<file path="config.mk">
export PLATFORM = asap7
export DESIGN_NAME = game_sequencer_flat
export DESIGN_NICKNAME = d
export VERILOG_FILES = /design/src/rtl/game_sequencer_pkg.sv /design/src/rtl/game_sequencer_if.sv /design/src/rtl/game_sequencer_frame_timer.sv /design/src/rtl/game_sequencer.sv /design/src/flat_wrapper.sv
export SDC_FILE = /design/constraint.sdc
export NUM_CORES = 1
export LEC_CHECK = 0
export ABC_AREA = 1
export BUFFER_PORTS_ARGS = -buffer_cell BUFx2_ASAP7_75t_R
export CAP_MARGIN = 30
export CORE_UTILIZATION = 45
export CORNER = BC
export CTS_CLUSTER_DIAMETER = 30
export CTS_CLUSTER_SIZE = 16
export DETAILED_ROUTE_END_ITERATION = 10
export GPL_TIMING_DRIVEN = 0
export PLACE_DENSITY = 0.67
export SLEW_MARGIN = 25
export SYNTH_ARGS = -nofsm -noshare
export SYNTH_HDL_FRONTEND = slang
export SYNTH_SLANG_ARGS = --single-unit
</file>
<file path="constraint.sdc">
# times in ps, capacitances in fF
create_clock -name Clk -period 220 [get_ports Clk]
set_input_delay 0 -clock Clk [delete_from_list [all_inputs] [get_ports Clk]]
set_output_delay 0 -clock Clk [all_outputs]
set_load 1 [all_outputs]
</file>
<file path="src/rtl/game_sequencer_pkg.sv">
// Shared types and constants for the game sequencer: phase encoding,
// the USB keycodes it reacts to, and the boss-level rule.
package game_pkg;

    typedef enum logic [2:0] {
        ST_START,
        ST_LOGO,
        ST_PLAY,
        ST_PAUSE,
        ST_DYING,
        ST_GAMEOVER,
        ST_WIN
    } game_state_t;

    localparam logic [7:0] KEY_START = 8'h28;  // Enter
    localparam logic [7:0] KEY_PAUSE = 8'h13;  // P

    // A level is a boss level when it is a multiple of the boss spacing.
    function automatic logic is_boss(input int level, input int every);
        return (every > 0) && ((level % every) == 0);
    endfunction

endpackage

</file>
<file path="src/rtl/game_sequencer_if.sv">
// Keyboard/game-event inputs and phase/level/lives outputs of the game
// sequencer. The slave side is the sequencer; the master side drives events.
interface game_sequencer_if #(
    parameter int NUM_LEVELS = 4,
    parameter int LIVES      = 3
);
    localparam int LEVEL_W = $clog2(NUM_LEVELS + 1);
    localparam int LIVES_W = $clog2(LIVES + 1);

    logic               frame_tick;
    logic [7:0]         keycode;
    logic               died;
    logic               wave_cleared;

    logic               start;
    logic               play;
    logic               boss_logo;
    logic               paused;
    logic               gameover;
    logic               win;
    logic               boss_fight;
    logic [LEVEL_W-1:0] level;
    logic [LIVES_W-1:0] lives;
    logic               respawn;

    modport master (
        output frame_tick, keycode, died, wave_cleared,
        input  start, play, boss_logo, paused, gameover, win,
               boss_fight, level, lives, respawn
    );

    modport slave (
        input  frame_tick, keycode, died, wave_cleared,
        output start, play, boss_logo, paused, gameover, win,
               boss_fight, level, lives, respawn
    );
endinterface

</file>
<file path="src/rtl/game_sequencer_frame_timer.sv">
// Loadable frame down-counter. A load of N expires on the (N+1)th tick
// after the load cycle: done = (count == 0) && frame_tick.
module frame_timer #(
    parameter int WIDTH = 7
) (
    input  logic             Clk,
    input  logic             Reset_n,
    input  logic             load,
    input  logic [WIDTH-1:0] value,
    input  logic             frame_tick,
    output logic             done
);
    logic [WIDTH-1:0] count_q;
    logic [WIDTH-1:0] count_d;

    // Load wins over counting; count saturates at zero.
    always_comb begin
        // NOTE: default first so every path assigns count_d and no latch is inferred.
        count_d = count_q;
        if (load) begin
            count_d = value;
        end else if (frame_tick && (count_q != '0)) begin
            count_d = count_q - WIDTH'(1);
        end
    end

    // Counter register with synchronous active-low clear.
    always_ff @(posedge Clk) begin
        // NOTE: non-blocking assignments keep register updates order-independent.
        if (!Reset_n) begin
            count_q <= '0;
        end else begin
            count_q <= count_d;
        end
    end

    assign done = frame_tick && (count_q == '0);

endmodule

</file>
<file path="src/rtl/game_sequencer.sv">
// Top-level game phase controller: attract screen, multi-level play with
// lives, boss logo, death delay, game over and win.
// Optional feature macro: GAME_PAUSE_EN compiles in the PAUSE state and
// Pause-key handling; without it 'paused' is tied low and P is ignored.
module game_sequencer
    import game_pkg::*;
#(
    parameter int NUM_LEVELS   = 4,
    parameter int LIVES        = 3,
    parameter int BOSS_EVERY   = 2,
    parameter int LOGO_FRAMES  = 120,
    parameter int DEATH_FRAMES = 60
) (
    input  logic            Clk,
    input  logic            Reset_n,
    game_sequencer_if.slave bus
);
    localparam int LEVEL_W    = $clog2(NUM_LEVELS + 1);
    localparam int LIVES_W    = $clog2(LIVES + 1);
    localparam int MAX_FRAMES = (LOGO_FRAMES > DEATH_FRAMES) ? LOGO_FRAMES : DEATH_FRAMES;
    localparam int TIMER_W    = $clog2(MAX_FRAMES + 1);

    localparam logic [TIMER_W-1:0] LOGO_LOAD  = TIMER_W'(LOGO_FRAMES);
    localparam logic [TIMER_W-1:0] DEATH_LOAD = TIMER_W'(DEATH_FRAMES);

    game_state_t        state_q, state_d;
    logic [LEVEL_W-1:0] level_q, level_d;
    logic [LIVES_W-1:0] lives_q, lives_d;
    logic [7:0]         key_q;
    logic               respawn_q, respawn_d;

    logic               timer_load;
    logic [TIMER_W-1:0] timer_value;
    logic               timer_tick;
    logic               timer_done;
    logic               start_ev;

    // Key events fire once per press: current code differs from last cycle's.
    assign start_ev   = (bus.keycode == KEY_START) && (key_q != KEY_START);
`ifdef GAME_PAUSE_EN
    logic pause_ev;
    assign pause_ev   = (bus.keycode == KEY_PAUSE) && (key_q != KEY_PAUSE);
`endif

    // The timer only advances in the two timed phases, so PAUSE freezes nothing.
    assign timer_tick = bus.frame_tick && ((state_q == ST_LOGO) || (state_q == ST_DYING));

    frame_timer #(.WIDTH(TIMER_W)) u_timer (
        .Clk        (Clk),
        .Reset_n    (Reset_n),
        .load       (timer_load),
        .value      (timer_value),
        .frame_tick (timer_tick),
        .done       (timer_done)
    );

    // Phase transitions, level/lives bookkeeping and timer loads.
    always_comb begin
        state_d     = state_q;
        level_d     = level_q;
        lives_d     = lives_q;
        respawn_d   = 1'b0;
        timer_load  = 1'b0;
        timer_value = '0;
        case (state_q)
            ST_START: begin
                if (start_ev) begin
                    level_d = LEVEL_W'(1);
                    lives_d = LIVES_W'(LIVES);
                    if (is_boss(1, BOSS_EVERY)) begin
                        timer_load  = 1'b1;
                        timer_value = LOGO_LOAD;
                        state_d     = ST_LOGO;
                    end else begin
                        state_d = ST_PLAY;
                    end
                end
            end
            ST_LOGO: begin
                if (timer_done) state_d = ST_PLAY;
            end
            ST_PLAY: begin
                if (bus.died) begin
                    lives_d     = lives_q - LIVES_W'(1);
                    timer_load  = 1'b1;
                    timer_value = DEATH_LOAD;
                    state_d     = ST_DYING;
                end else if (bus.wave_cleared) begin
                    if (level_q == LEVEL_W'(NUM_LEVELS)) begin
                        state_d = ST_WIN;
                    end else begin
                        level_d = level_q + LEVEL_W'(1);
                        if (is_boss(int'(level_q) + 1, BOSS_EVERY)) begin
                            timer_load  = 1'b1;
                            timer_value = LOGO_LOAD;
                            state_d     = ST_LOGO;
                        end
                    end
                end
`ifdef GAME_PAUSE_EN
                else if (pause_ev) begin
                    state_d = ST_PAUSE;
                end
`endif
            end
`ifdef GAME_PAUSE_EN
            ST_PAUSE: begin
                if (pause_ev) state_d = ST_PLAY;
            end
`endif
            ST_DYING: begin
                if (timer_done) begin
                    if (lives_q == '0) begin
                        state_d = ST_GAMEOVER;
                    end else begin
                        respawn_d = 1'b1;
                        state_d   = ST_PLAY;
                    end
                end
            end
            ST_GAMEOVER, ST_WIN: begin
                if (start_ev) state_d = ST_START;
            end
            default: state_d = ST_START;
        endcase
    end

    // State, bookkeeping and key-history registers.
    always_ff @(posedge Clk) begin
        if (!Reset_n) begin
            state_q   <= ST_START;
            level_q   <= LEVEL_W'(1);
            lives_q   <= LIVES_W'(LIVES);
            key_q     <= '0;
            respawn_q <= 1'b0;
        end else begin
            state_q   <= state_d;
            level_q   <= level_d;
            lives_q   <= lives_d;
            key_q     <= bus.keycode;
            respawn_q <= respawn_d;
        end
    end

    assign bus.start      = (state_q == ST_START);
    assign bus.play       = (state_q == ST_PLAY) || (state_q == ST_DYING);
    assign bus.boss_logo  = (state_q == ST_LOGO);
`ifdef GAME_PAUSE_EN
    assign bus.paused     = (state_q == ST_PAUSE);
`else
    assign bus.paused     = 1'b0;
`endif
    assign bus.gameover   = (state_q == ST_GAMEOVER);
    assign bus.win        = (state_q == ST_WIN);
    assign bus.boss_fight = is_boss(int'(level_q), BOSS_EVERY) &&
                            ((state_q == ST_PLAY) || (state_q == ST_PAUSE) || (state_q == ST_DYING));
    assign bus.level      = level_q;
    assign bus.lives      = lives_q;
    assign bus.respawn    = respawn_q;

endmodule

</file>
<file path="src/flat_wrapper.sv">
// flat-port wrapper written by rule: the top's interface ports become plain ports
module game_sequencer_flat import game_pkg::*;
#(
    parameter int NUM_LEVELS   = 4,
    parameter int LIVES        = 3,
    parameter int BOSS_EVERY   = 2,
    parameter int LOGO_FRAMES  = 120,
    parameter int DEATH_FRAMES = 60
)
  (Clk, Reset_n, bus_frame_tick, bus_keycode, bus_died, bus_wave_cleared, bus_start, bus_play, bus_boss_logo, bus_paused, bus_gameover, bus_win, bus_boss_fight, bus_level, bus_lives, bus_respawn);
  game_sequencer_if #(.NUM_LEVELS(NUM_LEVELS), .LIVES(LIVES)) bus_i ();
  input  logic Clk;
  input  logic Reset_n;
  input wire logic [$bits(bus_i.frame_tick)-1:0] bus_frame_tick;
  input wire logic [$bits(bus_i.keycode)-1:0] bus_keycode;
  input wire logic [$bits(bus_i.died)-1:0] bus_died;
  input wire logic [$bits(bus_i.wave_cleared)-1:0] bus_wave_cleared;
  output wire logic [$bits(bus_i.start)-1:0] bus_start;
  output wire logic [$bits(bus_i.play)-1:0] bus_play;
  output wire logic [$bits(bus_i.boss_logo)-1:0] bus_boss_logo;
  output wire logic [$bits(bus_i.paused)-1:0] bus_paused;
  output wire logic [$bits(bus_i.gameover)-1:0] bus_gameover;
  output wire logic [$bits(bus_i.win)-1:0] bus_win;
  output wire logic [$bits(bus_i.boss_fight)-1:0] bus_boss_fight;
  output wire logic [$bits(bus_i.level)-1:0] bus_level;
  output wire logic [$bits(bus_i.lives)-1:0] bus_lives;
  output wire logic [$bits(bus_i.respawn)-1:0] bus_respawn;
  assign bus_i.frame_tick = bus_frame_tick;
  assign bus_i.keycode = bus_keycode;
  assign bus_i.died = bus_died;
  assign bus_i.wave_cleared = bus_wave_cleared;
  assign bus_start = bus_i.start;
  assign bus_play = bus_i.play;
  assign bus_boss_logo = bus_i.boss_logo;
  assign bus_paused = bus_i.paused;
  assign bus_gameover = bus_i.gameover;
  assign bus_win = bus_i.win;
  assign bus_boss_fight = bus_i.boss_fight;
  assign bus_level = bus_i.level;
  assign bus_lives = bus_i.lives;
  assign bus_respawn = bus_i.respawn;
  game_sequencer #(.NUM_LEVELS(NUM_LEVELS), .LIVES(LIVES), .BOSS_EVERY(BOSS_EVERY), .LOGO_FRAMES(LOGO_FRAMES), .DEATH_FRAMES(DEATH_FRAMES)) u_core (.Clk(Clk), .Reset_n(Reset_n), .bus(bus_i));
endmodule
</file>
==> results.md, run 1 <==
* Final worst path period need at 210 ps
* Total of warnings raised by yosys at 1
* Routed WL at 370 µm
* CTS H-tree depth at 1
* Ports at 26
* PwrDens at 17300 nW/µm²
* Total net switching power at 0.000200 W
* All-layer global routing usage at 5.65%
* Via/cell ratio at 5.40
* Core Area at 50.8 µm²
* Asr flop ratio synth at 0%
* Dominant cell type by area after synthesis: DFFHQNx1
* Share of layout cells above drive strength 1 at 44.2%
* Period utilization at 95.5%
* Max-cap violations at 0
* Seq pwr share at 39.9%
* Critical Path Fanout Max at 7
* Die area at 86.4 µm²
* CTS tree: built
* Routed vias at 1635
* Register area share after synthesis at 29.2%
* Area share of the largest cell type after synthesis at 29.2%
* Ys flop type: DFFHQNx1
* Starting Density at 47.2%
* Layout area overhead at 22.8%
* Reg clk slew, reported paths at 32 ps
* Post-route ant nets at 0
* Clock network power share at 14.8%
* Hold WC Path Type: input port to flop
* Leak at 19.8 nW
* Root buf cell: BUFx2
* Critical path class: flop to flop
* Worst setup EP type: flop
* Area contributors post-synth: DFFHQNx1, NAND2x1, NOR2x1
* Fmax at 4.76 GHz
* Yosys reg bits at 24
* Post-cts sizing count at 0
* Gpl congestion at 0.508
* Crit path DAT at 236 ps
* Count leader, synth: NAND2x1
* Unrepaired setup endpoints after global routing: false
* DRC errors left at 0
* Clock insertion delay at the later pin of the skew report at 37 ps
* Tightest Pin Transition at 63.3 ps
* Mapped Area at 24.0 µm²
* First-pass GRT wire length at 647 µm
* Num CTS Buffers at 3
* DR iter-0 viols at 16
* Run status: finished clean
* Comb pwr share at 45.3%
* Die Ht at 9.30 µm
* CP Data Required Time at 246 ps
* Largest net degree at the start of global routing at 15
* Setup repair bufs after CTS at 0
* Most frequent cells after synthesis: NAND2x1, DFFHQNx1, INVx1
* Total congestion overflow at 0
* Avg Cell Area, Syn at 0.122 µm²
* DR pass1 iterations at 3
* Ant. Diodes at 0
* Net Sw Frac at 39.4%
* Final #Nets at 265
* WL/cell at 1.22 µm
* Vias in the first global route at 1641
* Slew Viols, Final at 0
* Synth Net Count at 210
* Hold Vio Cnt, Final at 0
* Post-DP HPWL at 295 µm
* FP Rows at 26
* Place WS at 13.1 ps
* Worst setup margin at 9.86 ps
* VDD IR max at 3.54 mV
* Fillers at 295
* Setup TNS at 0 ps
* Clock Skews at 3.83 ps
* Port bufs at 23
* Synth unique cells at 25
* Final setup fails at 0
* Slew margin rel. at 80.2%
* Clock Sinks at 24
* Clock buffer depth at 2
* Syn Inst Count at 197
* Startpoint types: flop
* Die extent in x at 9.30 µm
* Pint at 0.000308 W
final timing paths:
kind	start	slack, ps	depth (start not counted)	endpoint
max	u_core.state_q[1]	10	8	u_core.u_timer.count_q[0]
min	Reset_n	2	5	u_core.u_timer.count_q[1]
max reg2reg	u_core.state_q[1]	10	8	u_core.u_timer.count_q[0]
min reg2reg	u_core.u_timer.count_q[4]	47	2	u_core.u_timer.count_q[4]
layout make-up:
class	count	area (µm²)	share of cell area, %
multi-input cells	136	15.0	50.9
tie cells	1	0.0437	0.149
plain buffers	4	0.365	1.24
repair buffers	50	3.65	12.4
clock buffers	3	0.219	0.744
clock inverters	1	0.0729	0.248
flip-flops and latches	24	7.00	23.8
well taps	52	1.52	5.16
inverters	32	1.59	5.40
routing by layer:
layer / track usage (%) / vias up / wire, µm
M1: - / 717 / -
M2: 11.8 / 842 / 148
M3: 11.9 / 54 / 186
M4: 1.13 / 22 / 14
M5: 2.45 / 0 / 20
M6: 0 / 0 / 0
M7: 0 / - / 0
cell usage in the layout, fill, tap and decap left out, drive strengths merged:
cell | synthesis | routed
NAND2 | 34 | 34
DFFHQN | 24 | 24
OA21 | 6 | 6
TIELO | 1 | 1
AND2 | 13 | 13
INV | 32 | 33
AOI22 | 1 | 1
AND4 | 1 | 1
AO21 | 9 | 9
NOR3 | 1 | 1
OR2 | 3 | 3
XOR2 | 4 | 4
NAND3 | 7 | 7
BUF | 4 | 57
AND3 | 6 | 6
AOI21 | 12 | 12
OAI21 | 13 | 13
NOR2 | 26 | 26
logic make-up after synthesis:
kind of cell / after synthesis / synth area share [%]
buffers and inverters: 36 / 8.16
DFF: 24 / 29.2
other: 1 / 0.183
xor gates and xnor gates: 4 / 2.68
AOI/OAI and AO/OA: 41 / 18.6
and+or+nand+nor: 91 / 41.1
through the flow:
step                area [µm²]  instances  power [W]  hold WS (ps)  util, %
finish                    29.4        303   0.000508          1.63     57.9
global route              29.4        303   0.000524          1.16     57.9
CTS                       29.4        303   0.000512          1.19     57.9
detailed placement        27.1        272   0.000429          16.1     53.4
global placement          27.1        272   0.000429          15.8     53.4
floorplan                 24.0        197   0.000403          2.95        -
state kept, by name (all words and copies together), names as in the netlist:
register and cells:
u_core.bus.lives 2, u_core.key_q 8, u_core.u_timer.count_q 7, u_core.bus.level 3, u_core.bus.respawn 1, u_core.state_q 3
critical path: stages, from the launching register on:
cell and delay, ps:
DFFHQNx1 65, INVx3 16, NAND2x2 14, NOR2x2 18, AND3x4 25, NOR2x2 14, NAND2x2 14, OR2x2 21
AOI21x1 8
power by group through the flow:
stage	clock (W)	combinational (W)	sequential, W
after floorplan	0	0.000196	0.000208
after global placement	0	0.000220	0.000209
after detailed placement	0	0.000220	0.000209
after CTS	0.0000781	0.000231	0.000203
after global routing	0.0000807	0.000240	0.000204
final	0.0000751	0.000230	0.000203
repair_timing:
item                                    CTS  global route
hold buffers                             27             0
endpoints found under the setup margin    0             0
hold endpoints to repair                 22             0
Note: power is estimated with default switching activity, not from simulation.
==> run 2: changes to the inputs <==
==> constraint.sdc (replaced) <==
# times in ps, capacitances in fF
create_clock -name Clk -period 215 [get_ports Clk]
set_input_delay 0 -clock Clk [delete_from_list [all_inputs] [get_ports Clk]]
set_output_delay 0 -clock Clk [all_outputs]
set_load 1 [all_outputs]
==> results.md, run 2 (synthesized netlist as in run 1, its figures left out) <==
* Crit path DAT at 234 ps
* CP peak stage delay at 67 ps
* Run status: finished clean
* VDD IR max at 3.62 mV
* Max-cap violations at 0
* PwrDens at 17700 nW/µm²
* Busiest metal layer after global routing: M3
* M3 Use GR at 11.9%
* Crit-path slowest cell: DFFHQNx1
* Commonest non-fill, non-tap cell in the layout: BUFx2
* Clock Sinks at 24
* Tightest Pin Transition at 63.3 ps
* Fin cells at 303
* Vias in the first global route at 1641
* All-layer global routing usage at 5.65%
* First-pass GRT wire length at 647 µm
* M2 Usage GRT at 11.8%
* Cell Chain, Critical Path: INVx4 -> AND3x4 -> NOR2x2 -> NOR2x2 -> NAND2x2 -> NAND2x2 -> OR2x2 -> AOI21x1
* Gpl congestion at 0.508
* Final setup fails at 0
* M4 track utilization from global routing at 1.13%
* Ports at 26
* Largest net degree at the start of global routing at 15
* Unrepaired setup endpoints after global routing: false
* Slew margin rel. at 80.2%
* Setup repair bufs after CTS at 0
* Max reg flops at 8
* Hold WC Path Type: input port to flop
* Port bufs at 23
* Startpoint types: flop
* Layout area overhead at 22.8%
* Setup TNS at 0 ps
* Core Util, Final at 57.9%
* Die area at 86.4 µm²
* Total placed instance area at 27.1 µm²
* Final instance area at 29.4 µm²
* WL/cell at 1.22 µm
* Biggest regs: u_core.key_q: 8 flops, u_core.u_timer.count_q: 7 flops
* Final worst path period need at 208 ps
* Final #Nets at 265
* DRC errors left at 0
* Starting Density at 47.2%
* Hold path start: Reset_n
* Pwr Total at 0.000520 W
* Fmax at 4.81 GHz
* Routed WL at 370 µm
* Placed Cells at 272
* DR iter-0 viols at 16
* Die Ht at 9.30 µm
* Clock Skews at 3.83 ps
* Period utilization at 96.7%
* Root buf cell: BUFx2
* Hold Path Depth at 5
* Post-route ant nets at 0
* Post-DP HPWL at 295 µm
* Critical Path Fanout Max at 6
* Critical R2R Launch: u_core.state_q[2]
* Clock buffer depth at 2
* Critical path class: flop to flop
* Worst setup EP type: flop
* Core Area at 50.8 µm²
* CP Launch Point: u_core.state_q[2]
* Routed vias at 1635
* Reg clk slew, reported paths at 32 ps
* Die extent in x at 9.30 µm
* CTS tree: built
* DR pass1 iterations at 3
* Clock insertion delay at the later pin of the skew report at 37 ps
* Share of layout cells above drive strength 1 at 44.6%
* CP Data Required Time at 241 ps
* FP Rows at 26
* Via/cell ratio at 5.40
* Ant. Diodes at 0
* CTS H-tree depth at 1
* FF-to-FF path depth at 8
* Slew Viols, Final at 0
* Hold Vio Cnt, Final at 0
* Largest Register: u_core.key_q
* Leak at 19.8 nW
* Num CTS Buffers at 3
* Total congestion overflow at 0
* Commonest non-fill, non-tap cells in the layout: BUFx2, NAND2x1, INVx1
## run 2: cell count changes in the layout (fill, tap and decap cells not counted)
cell	previous run	this run
DFFHQNx1	24	23
DFFHQNx2	0	1
## run 2: area by class of cell
cell class,instances,area [µm²]
fill,294,21.4
multi-input combinational,136,15.0
sequential,24,7.01
timing repair buffer,50,3.65
inverter,32,1.59
tap,52,1.52
buffer,4,0.365
clock buffer,3,0.219
clock inverter,1,0.0729
tie,1,0.0437
## run 2: path summary, 6_finish.rpt
path,to,slack [ps]
max,u_core.u_timer.count_q[0],7
min,u_core.u_timer.count_q[1],2
max reg2reg,u_core.u_timer.count_q[0],7
min reg2reg,u_core.u_timer.count_q[4],47
## run 2: routing by layer
layer	wire length [µm]	vias up
M7	0	-
M6	0	0
M5	20	0
M4	14	22
M3	186	54
M2	148	842
M1	-	717
## run 2: timing repair
| action | 4_1_cts | 5_1_grt |
|---|---|---|
| hold buffers | 27 | 0 |
| hold endpoints to repair | 22 | 0 |
| endpoints found under the setup margin | 0 | 1 |
| gates resized for setup | 0 | 1 |
## run 2: power by group
| group | leakage, nW | internal [W] | switching, W |
|---|---|---|---|
| combinational | 15.8 | 0.000102 | 0.000133 |
| sequential | 3.84 | 0.000191 | 0.0000168 |
| clock | 0.179 | 0.0000220 | 0.0000549 |
## run 2: stage by stage
| stage | worst slack (ps) | hold slack, ps |
|---|---|---|
| floorplan | 18.9 | 2.95 |
| global placement | 7.98 | 15.8 |
| detailed placement | 8.08 | 16.1 |
| CTS | 5.02 | 1.19 |
| global route | 0.730 | 1.16 |
| finish | 7.02 | 1.63 |
## run 2: critical path, delay by kind of cell (launching register included)
family / cells / cell delay, ps
simple gates: 6 / 102
compound gates: 1 / 8
flops: 1 / 67
buf+inv: 1 / 16
==> run 3: changes to the inputs <==
--- a/config.mk
+++ b/config.mk
@@ -15,6 +15,7 @@
 export DETAILED_ROUTE_END_ITERATION = 10
 export GPL_TIMING_DRIVEN = 0
 export PLACE_DENSITY = 0.67
+export REMOVE_ABC_BUFFERS = 1
 export SLEW_MARGIN = 25
 export SYNTH_ARGS = -nofsm -noshare
 export SYNTH_HDL_FRONTEND = slang
==> results.md, run 3 (synthesized netlist as in run 1, its figures left out) <==
* Startpoint types: flop
* Routed WL at 372 µm
* CP peak stage delay at 64 ps
* VDD IR max at 3.64 mV
* All-layer global routing usage at 5.66%
* Commonest non-fill, non-tap cells in the layout: BUFx2, NAND2x1, INVx1
* WL/cell at 1.24 µm
* Post-DP HPWL at 291 µm
* Reg clk slew, reported paths at 32 ps
* Crit path top cell by count: NOR2x2
* Clock insertion delay at the later pin of the skew report at 37 ps
* Layout area overhead at 22.0%
* Tightest Pin Transition at 50.2 ps
* Starting Density at 47.2%
* Crit path DAT at 233 ps
* Ant. Diodes at 0
* Unrepaired setup endpoints after global routing: false
* Die extent in x at 9.30 µm
* Gpl congestion at 0.516
* CP Buf/Inv Count at 1
* Hold Vio Cnt, Final at 0
* Post-route ant nets at 0
* Max-cap violations at 0
* Total congestion overflow at 0
* Core Area at 50.8 µm²
* Total placed instance area at 26.9 µm²
* First-pass GRT wire length at 646 µm
* CP Data Required Time at 243 ps
* Final instance area at 29.2 µm²
* Commonest non-fill, non-tap cell in the layout: BUFx2
* Clock buffer depth at 2
* Ports at 26
* Final setup fails at 0
* Fillers at 299
* CTS H-tree depth at 1
* Family with the most delay on the worst path: simple AND/OR/NAND/NOR gates
* Place WS at 4.74 ps
* Die Ht at 9.30 µm
* Register area at 7.04 µm²
* Crit-path slowest cell: DFFHQNx2
* Run status: finished clean
* Worst setup margin at 9.85 ps
* Hold WC Path Type: input port to flop
* Largest Register: u_core.key_q
* PwrDens at 17800 nW/µm²
* Clock Skews at 2.92 ps
* Worst setup EP type: flop
* DRC errors left at 0
* Fmax at 4.87 GHz
* Cell Chain, Critical Path: INVx2 -> NOR2x2 -> NAND2x2 -> NOR2x2 -> NOR2x2 -> NAND2x2 -> OR2x2 -> AOI21x1
* Placed Cells at 269
* Share of layout cells above drive strength 1 at 45.0%
* DR pass1 iterations at 2
* Port bufs at 24
* Largest net degree at the start of global routing at 16
* CTS tree: built
* Final worst path period need at 205 ps
* Vias in the first global route at 1615
* Critical path class: flop to flop
* Slew Viols, Final at 0
* Clock Sinks at 24
* Period utilization at 95.4%
* Fin cells at 301
* R2R setup slack at 10 ps
* Max reg flops at 8
* Slew margin rel. at 84.3%
* Routed vias at 1639
* FP Rows at 26
* Critical Path Fanout Max at 6
* Num CTS Buffers at 3
* Final #Nets at 263
* Biggest regs: u_core.key_q: 8 flops, u_core.u_timer.count_q: 7 flops
* Area of the multi-input gates at 15.0 µm²
* Leak at 19.5 nW
* Root buf cell: BUFx2
* Setup TNS at 0 ps
* Via/cell ratio at 5.45
* Die area at 86.4 µm²
* DR iter-0 viols at 24
* Setup repair bufs after CTS at 0
## run 3: changes by cell type in the layout (fill, tap and decap cells not counted)
cell / change
BUFx6f: -1
DFFHQNx1: -2
BUFx2: -1
DFFHQNx2: +2
## run 3: worst register-to-register path, stage delays in order, from the launching register on
cell      delay, ps
DFFHQNx2         64
INVx2            19
NOR2x2           14
NAND2x2          18
NOR2x2           18
NOR2x2           18
NAND2x2          16
OR2x2            21
AOI21x1           9
## run 3: path summary, 6_finish.rpt
path                              from                        end  cells after the start
max                  u_core.state_q[0]  u_core.u_timer.count_q[0]                      8
max reg2reg          u_core.state_q[0]  u_core.u_timer.count_q[0]                      8
min reg2reg  u_core.u_timer.count_q[4]  u_core.u_timer.count_q[4]                      2
min                           bus_died  u_core.u_timer.count_q[6]                      6
## run 3: what timing repair did
action,in CTS,in global routing
hold buffers,28,0
resized for setup,0,3
endpoints found under the hold margin,13,0
endpoints found under the setup margin,0,8
## run 3: per-stage QoR
stage / power [W] / util (%) / hold slack, ps
after global routing: 0.000537 / 57.5 / 3.78
after global placement: 0.000437 / 52.9 / 15.9
final: 0.000519 / 57.5 / 3.88
after floorplan: 0.000410 / - / -2.90
after detailed placement: 0.000438 / 52.9 / 16.0
after CTS: 0.000522 / 57.5 / 3.08
## run 3: per-layer routing
metal / track usage (%) / up-vias / wire [µm] / part of all wire, %
M1: - / 713 / - / -
M2: 11.3 / 850 / 143 / 38
M3: 12.5 / 54 / 193 / 52
M4: 1.27 / 22 / 16 / 4.3
M5: 2.25 / 0 / 18 / 4.8
M6: 0 / 0 / 0 / 0
M7: 0 / - / 0 / 0
## run 3: power by group
| part | switching [W] | leakage, nW | internal [W] |
|---|---|---|---|
| combinational | 0.000132 | 15.4 | 0.000102 |
| clock | 0.0000552 | 0.179 | 0.0000220 |
| sequential | 0.0000168 | 3.93 | 0.000191 |
| total | 0.000204 | 19.5 | 0.000315 |
## run 3: final cells by class
class | count | share of cell area, %
Timing Repair Buffer | 52 | 13.0
Clock buffer | 3 | 0.748
Tap cell | 52 | 5.19
Tie cell | 1 | 0.150
Sequential cell | 24 | 24.1
Clock inverter | 1 | 0.249
Inverter | 32 | 5.44
Multi-Input combinational cell | 136 | 51.2
